<file path="config.mk">
export PLATFORM = asap7
export DESIGN_NAME = cascade_counter
export DESIGN_NICKNAME = d
export VERILOG_FILES = /design/src/rtl/cascade_counter_pkg.sv /design/src/rtl/cascade_counter_digit.sv /design/src/rtl/cascade_counter.sv
export SDC_FILE = /design/constraint.sdc
export NUM_CORES = 1
export LEC_CHECK = 0
export ABC_AREA = 1
export BUFFER_PORTS_ARGS = -buffer_cell BUFx2_ASAP7_75t_R
export CAP_MARGIN = 0
export CORE_MARGIN = 0.5
export CORE_UTILIZATION = 55
export CORNER = TC
export DETAILED_ROUTE_END_ITERATION = 12
export MAX_ROUTING_LAYER = M5
export PLACE_DENSITY_LB_ADDON = 0.08
export SLEW_MARGIN = 20
export SYNTH_ARGS = -nofsm -noshare
export SYNTH_HDL_FRONTEND = slang
export SYNTH_SLANG_ARGS = --single-unit
</file>
<file path="constraint.sdc">
# times in ps, capacitances in fF
create_clock -name clk -period 800 [get_ports clk]
set_input_delay 120 -clock clk [delete_from_list [all_inputs] [get_ports clk]]
set_output_delay 120 -clock clk [all_outputs]
set_load 3 [all_outputs]
</file>
<file path="src/rtl/cascade_counter_pkg.sv">
// Shared constants and helpers for the cascaded digit counter.
package cascade_counter_pkg;

  localparam logic DIR_DOWN = 1'b0;
  localparam logic DIR_UP   = 1'b1;

  localparam int unsigned DEFAULT_DIGIT_W = 4;
  localparam int unsigned MAX_BUS_W       = 64;
  localparam int unsigned MAX_DIGIT_W     = 16;

  // Extract digit idx of width w from a packed bus, zero-extended to MAX_DIGIT_W.
  function automatic logic [MAX_DIGIT_W-1:0] digit_slice(input logic [MAX_BUS_W-1:0] bus,
                                                         input int unsigned        idx,
                                                         input int unsigned        w);
    logic [MAX_BUS_W-1:0] mask;
    mask = (MAX_BUS_W'(1) << w) - MAX_BUS_W'(1);
    return MAX_DIGIT_W'((bus >> (idx * w)) & mask);
  endfunction

endpackage

</file>
<file path="src/rtl/cascade_counter_digit.sv">
// Single digit of the cascade: wraps between 0 and its limit when stepped.
module counter_digit
  import cascade_counter_pkg::*;
#(
  parameter int unsigned DIGIT_W = DEFAULT_DIGIT_W
) (
  input  logic               clk,
  input  logic               rst,
  input  logic               step,
  input  logic               dir,
  input  logic               load,
  input  logic [DIGIT_W-1:0] load_digit,
  input  logic [DIGIT_W-1:0] init_digit,
  input  logic [DIGIT_W-1:0] limit_digit,
  output logic [DIGIT_W-1:0] digit,
  output logic               at_low,
  output logic               at_high
);

  assign at_low  = (digit == '0);
  // >= so an out-of-range digit rolls to 0 on the next up step
  assign at_high = (digit >= limit_digit);

  always_ff @(posedge clk) begin
    if (rst) begin
      digit <= init_digit;
    end else if (load) begin
      digit <= load_digit;
    end else if (step) begin
      if (dir == DIR_UP) begin
        digit <= at_high ? '0 : digit + DIGIT_W'(1);
      end else begin
        digit <= at_low ? limit_digit : digit - DIGIT_W'(1);
      end
    end
  end

endmodule

</file>
<file path="src/rtl/cascade_counter.sv">
// Multi-digit up/down counter: chain of per-digit counters with combinational carry/borrow.
module cascade_counter
  import cascade_counter_pkg::*;
#(
  parameter int unsigned NUM_DIGITS = 4,
  parameter int unsigned DIGIT_W    = DEFAULT_DIGIT_W,
  parameter bit          WRAP_EN    = 1'b1
) (
  input  logic                          clk,
  input  logic                          rst,
  input  logic                          en,
  input  logic                          dir,
  input  logic                          load,
  input  logic [NUM_DIGITS*DIGIT_W-1:0] load_value,
  input  logic [NUM_DIGITS*DIGIT_W-1:0] init_value,
  input  logic [NUM_DIGITS*DIGIT_W-1:0] limit,
  output logic [NUM_DIGITS*DIGIT_W-1:0] value,
  output logic                          carry_out,
  output logic                          borrow_out,
  output logic                          at_zero,
  output logic                          at_max
);

  logic [NUM_DIGITS-1:0] at_low;
  logic [NUM_DIGITS-1:0] at_high;
  logic [NUM_DIGITS-1:0] at_lim;
  logic [NUM_DIGITS-1:0] step;
  logic                  strobe;
  logic                  hold;
  logic                  active;

  for (genvar i = 0; i < NUM_DIGITS; i++) begin : g_digit
    logic [DIGIT_W-1:0] digit_q;
    logic [DIGIT_W-1:0] lim_d;

    assign lim_d = DIGIT_W'(digit_slice(MAX_BUS_W'(limit), i, DIGIT_W));

    counter_digit #(
      .DIGIT_W(DIGIT_W)
    ) u_digit (
      .clk        (clk),
      .rst        (rst),
      .step       (step[i]),
      .dir        (dir),
      .load       (load),
      .load_digit (DIGIT_W'(digit_slice(MAX_BUS_W'(load_value), i, DIGIT_W))),
      .init_digit (DIGIT_W'(digit_slice(MAX_BUS_W'(init_value), i, DIGIT_W))),
      .limit_digit(lim_d),
      .digit      (digit_q),
      .at_low     (at_low[i]),
      .at_high    (at_high[i])
    );

    assign at_lim[i]                       = (digit_q == lim_d);
    assign value[i*DIGIT_W +: DIGIT_W]     = digit_q;
  end

  assign at_zero = &at_low;
  assign at_max  = &at_lim;

  // Saturating mode freezes the whole counter at the terminal value for the current direction.
  assign hold   = (WRAP_EN == 1'b0) && ((dir == DIR_UP) ? at_max : at_zero);
  assign strobe = en & ~load & ~rst;
  assign active = strobe & ~hold;

  assign carry_out  = strobe & (dir == DIR_UP)   & at_max  & WRAP_EN;
  assign borrow_out = strobe & (dir == DIR_DOWN) & at_zero & WRAP_EN;

  // Digit i steps when every lower digit sits at its boundary for the current direction.
  always_comb begin
    logic up_run;
    logic dn_run;
    step   = '0;
    up_run = 1'b1;
    dn_run = 1'b1;
    for (int unsigned i = 0; i < NUM_DIGITS; i++) begin
      step[i] = active & ((dir == DIR_UP) ? up_run : dn_run);
      up_run  = up_run & at_high[i];
      dn_run  = dn_run & at_low[i];
    end
  end

endmodule

</file>
==> flow_metrics.tcl, run 1 <==
set metrics [dict create \
    p_leak_nw 29.81 \
    num_antenna_cells 0 \
    ios 73 \
    dieHeight_um 8.881 \
    cts_root_buf "BUFx2" \
    finalClockSkew_ps 3.618 \
    gp_congestion 0.5849 \
    synth_ff_type "DFFHQNx1" \
    holdPathStages 1 \
    grt_overflow_total 0 \
    routed_via_density 6.537 \
    rows 29 \
    synth_top_area_share_pct 13.66 \
    area_delta_synth_final_pct 17.93 \
    nets 439 \
    yosys_register_bits 16 \
    worstSetupPathType "primary input to output pin" \
    fin_util_pct 65.71 \
    cts_tree "done" \
    crit_top_cell "BUFx2" \
    wirelength_um 735 \
    holdPathEnd "g_digit[2].u_digit.digit[3]$_DFFE_PP_" \
    dp.cells 439 \
    synth_area_leader_cell "DFFHQNx1" \
    async_flop_share_pct 0 \
    status "completed" \
    core-area_um2 61.31 \
    tns_ps 0 \
    ant_nets 0 \
    track_usage_pct 15.76 \
    layout.cells.non_filler 443 \
    avgSynthCellArea_um2 0.1064 \
    synthMostInstantiatedCell "INVx1" \
    drc 0 \
    yosysSeqAreaShare_pct 13.66 \
    cts_hold_buf 0 \
    path_buf_inv 4 \
    critPathSlowestCell "INVx2" \
    endpoint_kind "output pin" \
    grt_pass1_vias 2874 \
    drtIter0Drc 49 \
    cts_resized 0 \
    syn-num-nets 374 \
    ir_worst_vdd_uv 906.9 \
    clock_sinks 16 \
    die_w_um 8.881 \
    regMostFlops "g_digit.u_digit.digit" \
    required_ps 680 \
    top_regs "g_digit.u_digit.digit: 16 flops" \
    hp-class "flip-flop to flip-flop" \
    rr_startpoint "g_digit[0].u_digit.digit[0]$_DFFE_PP_" \
    dieArea_um2 78.87 \
    synth_area_leaders "DFFHQNx1, NOR2x1, NAND2x1" \
    period_share_pct 54.69 \
    clock_latency_ps 47 \
    slew_violations 0 \
    clk_pin_slew_worst_paths_ps 34 \
    numCtsBuffers 3 \
    worstPathMaxFanout 18 \
    largest_reg_flops 16 \
    yosysWarnings 1 \
    grt_max_degree 19 \
    syn-instance-count 321 \
    grt_pass1_wl_mm 1.225 \
    path_cells "BUFx2, INVx2, NAND2x2, INVx1, AND3x1, BUFx2" \
    cp.arrival_ps 318 \
    drive_above_1_share_pct 35.32 \
    grt_setup_unrepaired "false" \
    power_density_nw_per_um2 3598 \
    cts.htree.levels 1 \
    ys_top_cells_by_count "INVx1, NOR2x1, NAND2x1" \
    worstRegToRegCells 10 \
    synth_cell_types 34 \
    crit_family "buffers and inverters" \
    max_slew.worst_pin.slew_ps 110.6 \
    setup_viol_count_final 0 \
    synth.cell_area_um2 34.16 \
    hold_start "g_digit[2].u_digit.digit[3]$_DFFE_PP_" \
    io_buffers 72 \
    power_uw 144.9 \
    cpPeakStageDelay_ps 55 \
    cts_max_path_buffers 2 \
    slew_headroom_pct 65.43 \
    dp_hpwl_um 599.2 \
    r2r_slack_ps 467 \
    post-route-min-period_ps 437.6 \
    start_util_pct 55.72 \
    finalHoldViolations 0 \
    timing.rr.end "g_digit[3].u_digit.digit[3]$_DFFE_PP_" \
    fmax_ghz 2.285 \
    wire_per_inst_um 1.659 \
    via_count 2896 \
    first_pass_iters 4 \
    post-cts-setup-buffers 0 \
    cap_violations 0 \
    startpoint_type "primary input" \
]
## worst max-delay path by stage
stage          startpoint          to  slack [ps]  depth (start not counted)
6_report              dir  borrow_out         362                          6
5_1_grt               dir  borrow_out         355                          6
4_1_cts               dir  borrow_out         367                          6
3_5_place_dp          dir  borrow_out         366                          6
3_3_place_gp          dir  borrow_out         369                          6
2_1_floorplan   limit[10]   carry_out         411                          6
## report_power, final
group | switching [mW] | total, mW | internal, mW | leakage, nW
combinational | 0.0505 | 0.0891 | 0.0386 | 25.8
clock | 0.00908 | 0.0152 | 0.00616 | 0.341
sequential | 0.0101 | 0.0406 | 0.0305 | 3.67
## kinds of logic (layout without fill, tap and decap cells)
group / after synthesis / after routing / synth area share, %
and+or+nand+nor: 132 / 132 / 36.79
xor gates and xnor gates: 14 / 14 / 6.658
DFF: 16 / 16 / 13.66
AOI/OAI and AO/OA: 95 / 95 / 32.52
buffers and inverters: 64 / 128 / 10.37
## placed cells by master (no fill, tap or decap), types with 2 or more instances in the layout
cell type	n
BUFx2	75
INVx1	46
NOR2x1	42
NAND2x1	35
OAI21x1	22
AOI21x1	20
AO21x1	19
AND2x2	18
DFFHQNx1	16
AND3x1	10
OA21x2	9
OAI22x1	9
XOR2x2	8
NAND2x2	6
OR3x1	6
INVx2	5
OA22x2	5
XNOR2x2	4
AOI22x1	4
OR4x1	3
AO22x1	3
NAND3x1	3
NOR3x1	2
XOR2x1	2
AND5x1	2
NOR2x2	2
AND4x1	2
AO221x1	2
## layer usage
layer	GRT usage, %	routed length, µm
M7	-	0
M6	-	0
M5	3.538	30
M4	2.227	53
M3	25.97	373
M2	26.68	277
## cell type report
| type | instances | area (µm²) |
|---|---|---|
| Inverter | 52 | 2.391 |
| Sequential cell | 16 | 4.666 |
| Fill cell | 408 | 21.02 |
| Multi-Input combinational cell | 241 | 25.95 |
| Tap cell | 58 | 1.691 |
| Timing Repair Buffer | 72 | 5.249 |
| Clock buffer | 4 | 0.3353 |
## through the flow
stage | setup slack [ps] | cell area (µm²) | hold slack (ps)
floorplan | 410.8 | 34.16 | 61.95
CTS | 366.5 | 40.28 | 63.86
global placement | 368.9 | 39.95 | 64.86
finish | 362.4 | 40.28 | 64.42
detailed placement | 366.2 | 39.95 | 65.05
global route | 354.5 | 40.28 | 66.51
(Power assumes the default switching activity.)
==> inputs of run 2 (changes only) <==
--- a/config.mk
+++ b/config.mk
@@ -9,7 +9,7 @@
 export BUFFER_PORTS_ARGS = -buffer_cell BUFx2_ASAP7_75t_R
 export CAP_MARGIN = 0
 export CORE_MARGIN = 0.5
-export CORE_UTILIZATION = 55
+export CORE_UTILIZATION = 49
 export CORNER = TC
 export DETAILED_ROUTE_END_ITERATION = 12
 export MAX_ROUTING_LAYER = M5
==> constraint.sdc (replaced) <==
# times in ps, capacitances in fF
create_clock -name clk -period 355 [get_ports clk]
set_input_delay 53.25 -clock clk [delete_from_list [all_inputs] [get_ports clk]]
set_output_delay 53.25 -clock clk [all_outputs]
set_load 3 [all_outputs]
==> flow_metrics.tcl, run 2 (synthesized netlist as in run 1, its figures left out) <==
set metrics [dict create \
    status "completed" \
    grt_pass1_wl_mm 1.247 \
    hp-class "primary input to flip-flop" \
    final_cell_mix "BUFx2, INVx1, NOR2x1" \
    top_usage_layer "M2" \
    die_w_um 9.349 \
    start_util_pct 51.05 \
    p_leak_nw 30.93 \
    cap_violations 0 \
    fin_area_um2 41.17 \
    cts.htree.levels 1 \
    slew_violations 0 \
    dp_hpwl_um 634.4 \
    slew_headroom_pct 63.52 \
    post-route-min-period_ps 345.0 \
    wirelength_um 777 \
    cts_root_buf "BUFx2" \
    drtIter0Drc 56 \
    dieHeight_um 9.349 \
    rows 30 \
    setup_viol_count_final 0 \
    final_common_cell "BUFx2" \
    nets 448 \
    core-area_um2 66.92 \
    grt_use_m4_pct 1.691 \
    track_usage_pct 14.44 \
    dp.cells 447 \
    cts_tree "done" \
    power_density_nw_per_um2 8090 \
    worstPathMaxFanout 6 \
    wl_m3_um 365 \
    ios 73 \
    clock_latency_ps 47 \
    cp.arrival_ps 292 \
    clock_sinks 16 \
    clk_pin_slew_worst_paths_ps 35 \
    holdPathStages 3 \
    cts_hold_buf 0 \
    power_uw 333.1 \
    dieArea_um2 87.40 \
    fin_util_pct 61.53 \
    worstSetupPathType "flip-flop to output pin" \
    ant_nets 0 \
    whs_ps 24.77 \
    grt_max_degree 15 \
    startpoint_type "flip-flop" \
    grt_overflow_total 0 \
    first_pass_iters 4 \
    via_count 2932 \
    area_delta_synth_final_pct 20.53 \
    num_antenna_cells 0 \
    finalHoldViolations 0 \
    drc 0 \
    m3_usage_pct 21.99 \
    wire_per_inst_um 1.711 \
    required_ps 302 \
    finalClockSkew_ps 3.988 \
    routed_via_density 6.458 \
    max_slew.worst_pin.slew_ps 116.7 \
    gp_congestion 0.6310 \
    fmax_ghz 2.899 \
    ir_worst_vdd_uv 1680 \
    worstRegToRegCells 10 \
    drive_above_1_share_pct 37.56 \
    endpoint_kind "output pin" \
    m2_usage_pct 26.08 \
    place_area_um2 40.53 \
    numCtsBuffers 3 \
    wl_m4_um 59 \
    io_buffers 72 \
    period_share_pct 97.18 \
    cts_max_path_buffers 2 \
    drt-m2-wl_um 310 \
    layout.cells.non_filler 454 \
    top_regs "g_digit.u_digit.digit: 16 flops" \
    regMostFlops "g_digit.u_digit.digit" \
    grt_pass1_vias 2830 \
    largest_reg_flops 16 \
]
[run 2: cell types whose count changed in the layout (fill, tap and decap cells not counted)]
cell / change
DFFHQNx1: -3
BUFx3: +9
DFFHQNx2: +3
[run 2: critical path, cell delays in order (launching register included)]
cell and delay (ps):
DFFHQNx1 72, INVx1 33, NOR2x1 25, AND2x2 33, AND4x1 32, AND3x1 25, BUFx2 24
[run 2: power by group]
| part | switching [mW] | total [mW] | internal (mW) |
|---|---|---|---|
| registers | 0.0187 | 0.0878 | 0.0692 |
| clock network | 0.0201 | 0.0339 | 0.0139 |
| logic | 0.119 | 0.211 | 0.0919 |
| total | 0.158 | 0.333 | 0.175 |
[run 2: worst paths after layout]
kind                                    startpoint                                    end  slack [ps]
max          g_digit[3].u_digit.digit[2]$_DFFE_PP_                             borrow_out          10
min                                  init_value[0]  g_digit[0].u_digit.digit[0]$_DFFE_PP_          25
max reg2reg  g_digit[0].u_digit.digit[1]$_DFFE_PP_  g_digit[3].u_digit.digit[3]$_DFFE_PP_          43
min reg2reg  g_digit[2].u_digit.digit[3]$_DFFE_PP_  g_digit[2].u_digit.digit[3]$_DFFE_PP_          65
[run 2: area by class of cell]
type	instances	area, µm²
sequential	16	4.709
tap	60	1.750
timing repair buffer	81	6.036
fill	431	25.75
multi-input combinational	241	25.95
clock buffer	4	0.3353
inverter	52	2.391
[run 2: per-stage QoR]
stage          setup WS [ps]  TNS [ps]
2_1_floorplan          67.09         0
3_3_place_gp           47.63         0
3_5_place_dp           40.53         0
4_1_cts                1.731         0
5_1_grt              -0.2299   -0.2299
6_report               9.996         0
[run 2: repair_timing]
item                                    in CTS  in global routing
resized for setup                            1                  2
setup buffers                                0                  3
endpoints found under the setup margin       1                  2
pin swaps                                    0                  4
[run 2: layer usage]
layer / part of all wire [%] / vias up
M2: 40 / 1497
M5: 5.4 / 0
M1: - / 1201
M6: 0 / 0
M7: 0 / -
M4: 7.6 / 56
M3: 47 / 178
==> inputs of run 3 (changes only) <==
--- a/config.mk
+++ b/config.mk
@@ -5,15 +5,14 @@
 export SDC_FILE = /design/constraint.sdc
 export NUM_CORES = 1
 export LEC_CHECK = 0
-export ABC_AREA = 1
 export BUFFER_PORTS_ARGS = -buffer_cell BUFx2_ASAP7_75t_R
 export CAP_MARGIN = 0
 export CORE_MARGIN = 0.5
-export CORE_UTILIZATION = 49
+export CORE_UTILIZATION = 48
 export CORNER = TC
 export DETAILED_ROUTE_END_ITERATION = 12
 export MAX_ROUTING_LAYER = M5
-export PLACE_DENSITY_LB_ADDON = 0.08
+export PLACE_DENSITY = 0.87
 export SLEW_MARGIN = 20
 export SYNTH_ARGS = -nofsm -noshare
 export SYNTH_HDL_FRONTEND = slang
==> flow_metrics.tcl, run 3 <==
set metrics [dict create \
    cts_tree "done" \
    period_share_pct 104.9 \
    clock_latency_ps 48 \
    io_buffers 72 \
    worstPathMaxFanout 2 \
    yosys_register_bits 16 \
    synth_top_area_share_pct 15.08 \
    grt_max_degree 16 \
    power_density_nw_per_um2 8169 \
    worstRegToRegCells 6 \
    fmax_ghz 2.685 \
    first_pass_iters 3 \
    synth_cell_types 39 \
    setup_ws_ps -17.46 \
    area_delta_synth_final_pct 23.23 \
    synth.cell_area_um2 30.94 \
    dp_hpwl_um 614.1 \
    numCtsBuffers 3 \
    regMostFlops "g_digit.u_digit.digit" \
    cts_root_buf "BUFx2" \
    required_ps 302 \
    slew_headroom_pct 68.30 \
    p_seq_share_pct 25.4 \
    clock_power_share_pct 11.0 \
    async_flop_share_pct 0 \
    wire_per_inst_um 1.980 \
    final_common_cell "BUFx2" \
    grt_pass1_wl_mm 1.223 \
    r2r_slack_ps 40 \
    m3_usage_pct 24.49 \
    cts_max_path_buffers 2 \
    nFillCells 365 \
    slew_violations 0 \
    setup_viol_count_final 1 \
    ant_nets 0 \
    cp.arrival_ps 319 \
    synth_area_leaders "DFFHQNx1, XNOR2x2, AO21x1" \
    num_antenna_cells 0 \
    grt_overflow_total 0 \
    cts_hold_buf 0 \
    cap_violations 0 \
    dieArea_um2 81.50 \
    drive_above_1_share_pct 49.86 \
    gp_congestion 0.6252 \
    regArea_um2 4.666 \
    p_int_uw 182.8 \
    dieHeight_um 9.028 \
    ir_worst_vdd_uv 1959 \
    post-place-ws_ps 19.31 \
    rr_startpoint "g_digit[0].u_digit.digit[0]$_DFFE_PP_" \
    switchingPower_uw 128.7 \
    syn-instance-count 270 \
    p_leak_nw 29.35 \
    ios 73 \
    p_comb_share_pct 63.6 \
    syn-num-nets 323 \
    power_switching_share_pct 41.31 \
    final_cell_mix "BUFx2, INVx1, AO21x1" \
    core-area_um2 62.15 \
    finalHoldViolations 0 \
    whs_ps 28.29 \
    endpoint_kind "output pin" \
    grt_pass1_vias 2762 \
    yosysWarnings 1 \
    drtIter0Drc 91 \
    synth_ff_type "DFFHQNx1" \
    drc 0 \
    nets 399 \
    grt_setup_unrepaired "true" \
    top_usage_layer "M2" \
    clock_sinks 16 \
    hold_start "load_value[6]" \
    place_area_um2 37.43 \
    m2_usage_pct 27.60 \
    wirelength_um 798 \
    yosysSeqAreaShare_pct 15.08 \
    track_usage_pct 15.64 \
    largest_reg_flops 16 \
    fin_area_um2 38.13 \
    ys_top_cells_by_count "AO21x1, INVx1, AND3x1, DFFHQNx1" \
    holdPathEnd "g_digit[1].u_digit.digit[2]$_DFFE_PP_" \
    grt_use_m4_pct 2.717 \
    worstSetupPathType "flip-flop to output pin" \
    clk_pin_slew_worst_paths_ps 33 \
    timing.rr.end "g_digit[1].u_digit.digit[0]$_DFFE_PP_" \
    die_w_um 9.028 \
    hp-class "primary input to flip-flop" \
    cts.htree.levels 1 \
    power_uw 311.5 \
    rows 29 \
    startpoint_type "flip-flop" \
    violations "negative setup slack" \
    max_slew.worst_pin.slew_ps 101.4 \
    status "finished, violations left" \
    start_util_pct 49.78 \
    finalClockSkew_ps 4.389 \
    avgSynthCellArea_um2 0.1146 \
    synth_area_leader_cell "DFFHQNx1" \
    top_regs "g_digit.u_digit.digit: 16 flops" \
    routed_via_density 7.533 \
    multi_input_area_um2 23.37 \
    via_count 3036 \
    post-route-min-period_ps 372.5 \
    holdPathStages 3 \
]
==> run 3: final cells by class <==
cell class	count	area share, %
sequential	16	12.24
inverter	26	2.983
multi-input combinational	208	61.30
clock buffer	4	0.8795
tap	58	4.436
timing repair buffer	91	18.16
==> run 3: worst max path at each step <==
stage                                                      from        end  slack, ps  depth (start not counted)
after detailed placement                              limit[11]  carry_out         19                          8
after floorplan           g_digit[2].u_digit.digit[3]$_DFFE_PP_  carry_out         31                          6
after global routing      g_digit[2].u_digit.digit[3]$_DFFE_PP_  carry_out        -25                          7
after global placement                                limit[11]  carry_out         22                          8
final                     g_digit[2].u_digit.digit[3]$_DFFE_PP_  carry_out        -17                          7
after CTS                 g_digit[2].u_digit.digit[3]$_DFFE_PP_  carry_out        -15                          7
==> run 3: stage by stage <==
| stage | TNS [ps] | util [%] | cells |
|---|---|---|---|
| 2_1_floorplan | 0 | - | 270 |
| 3_3_place_gp | 0 | 60.22 | 395 |
| 3_5_place_dp | 0 | 60.22 | 395 |
| 4_1_cts | -15.30 | 60.92 | 400 |
| 5_1_grt | -25.13 | 61.34 | 403 |
| 6_report | -17.46 | 61.34 | 403 |
==> run 3: timing repair <==
action	CTS	global route
pin swaps	2	1
setup endpoints to repair	3	2
setup buffers	1	3
gates resized for setup	1	0
==> run 3: power groups by stage <==
stage	clock network [mW]	registers (mW)	logic [mW]
after global placement	0	0.0818	0.189
after detailed placement	0	0.0819	0.191
after CTS	0.0337	0.0790	0.194
after floorplan	0	0.0765	0.160
final	0.0343	0.0792	0.198
after global routing	0.0358	0.0798	0.204
==> run 3: cells by family (layout without fill, tap and decap cells) <==
family / after synthesis / after routing / share of synthesized area (%)
and+or+nand+nor: 93 / 93 / 27.62
adders and majority gates: 3 / 3 / 1.272
AOI/OAI and AO/OA: 94 / 94 / 37.28
DFF: 16 / 16 / 15.08
xor gates and xnor gates: 18 / 18 / 9.378
buffers and inverters: 46 / 121 / 9.378
==> run 3: critical path, cell delays in order, from the launching register on <==
cell      delay [ps]
DFFHQNx1          63
XNOR2x2           40
OR3x1             30
OR4x1             34
OR4x1             36
NOR2x1            14
AND4x1            34
BUFx3             23
==> run 3: layer usage <==
metal	up-vias	routed length, µm
M7	-	0
M2	1587	283
M4	46	96
M3	254	382
M1	1149	-
M6	0	0
M5	0	36
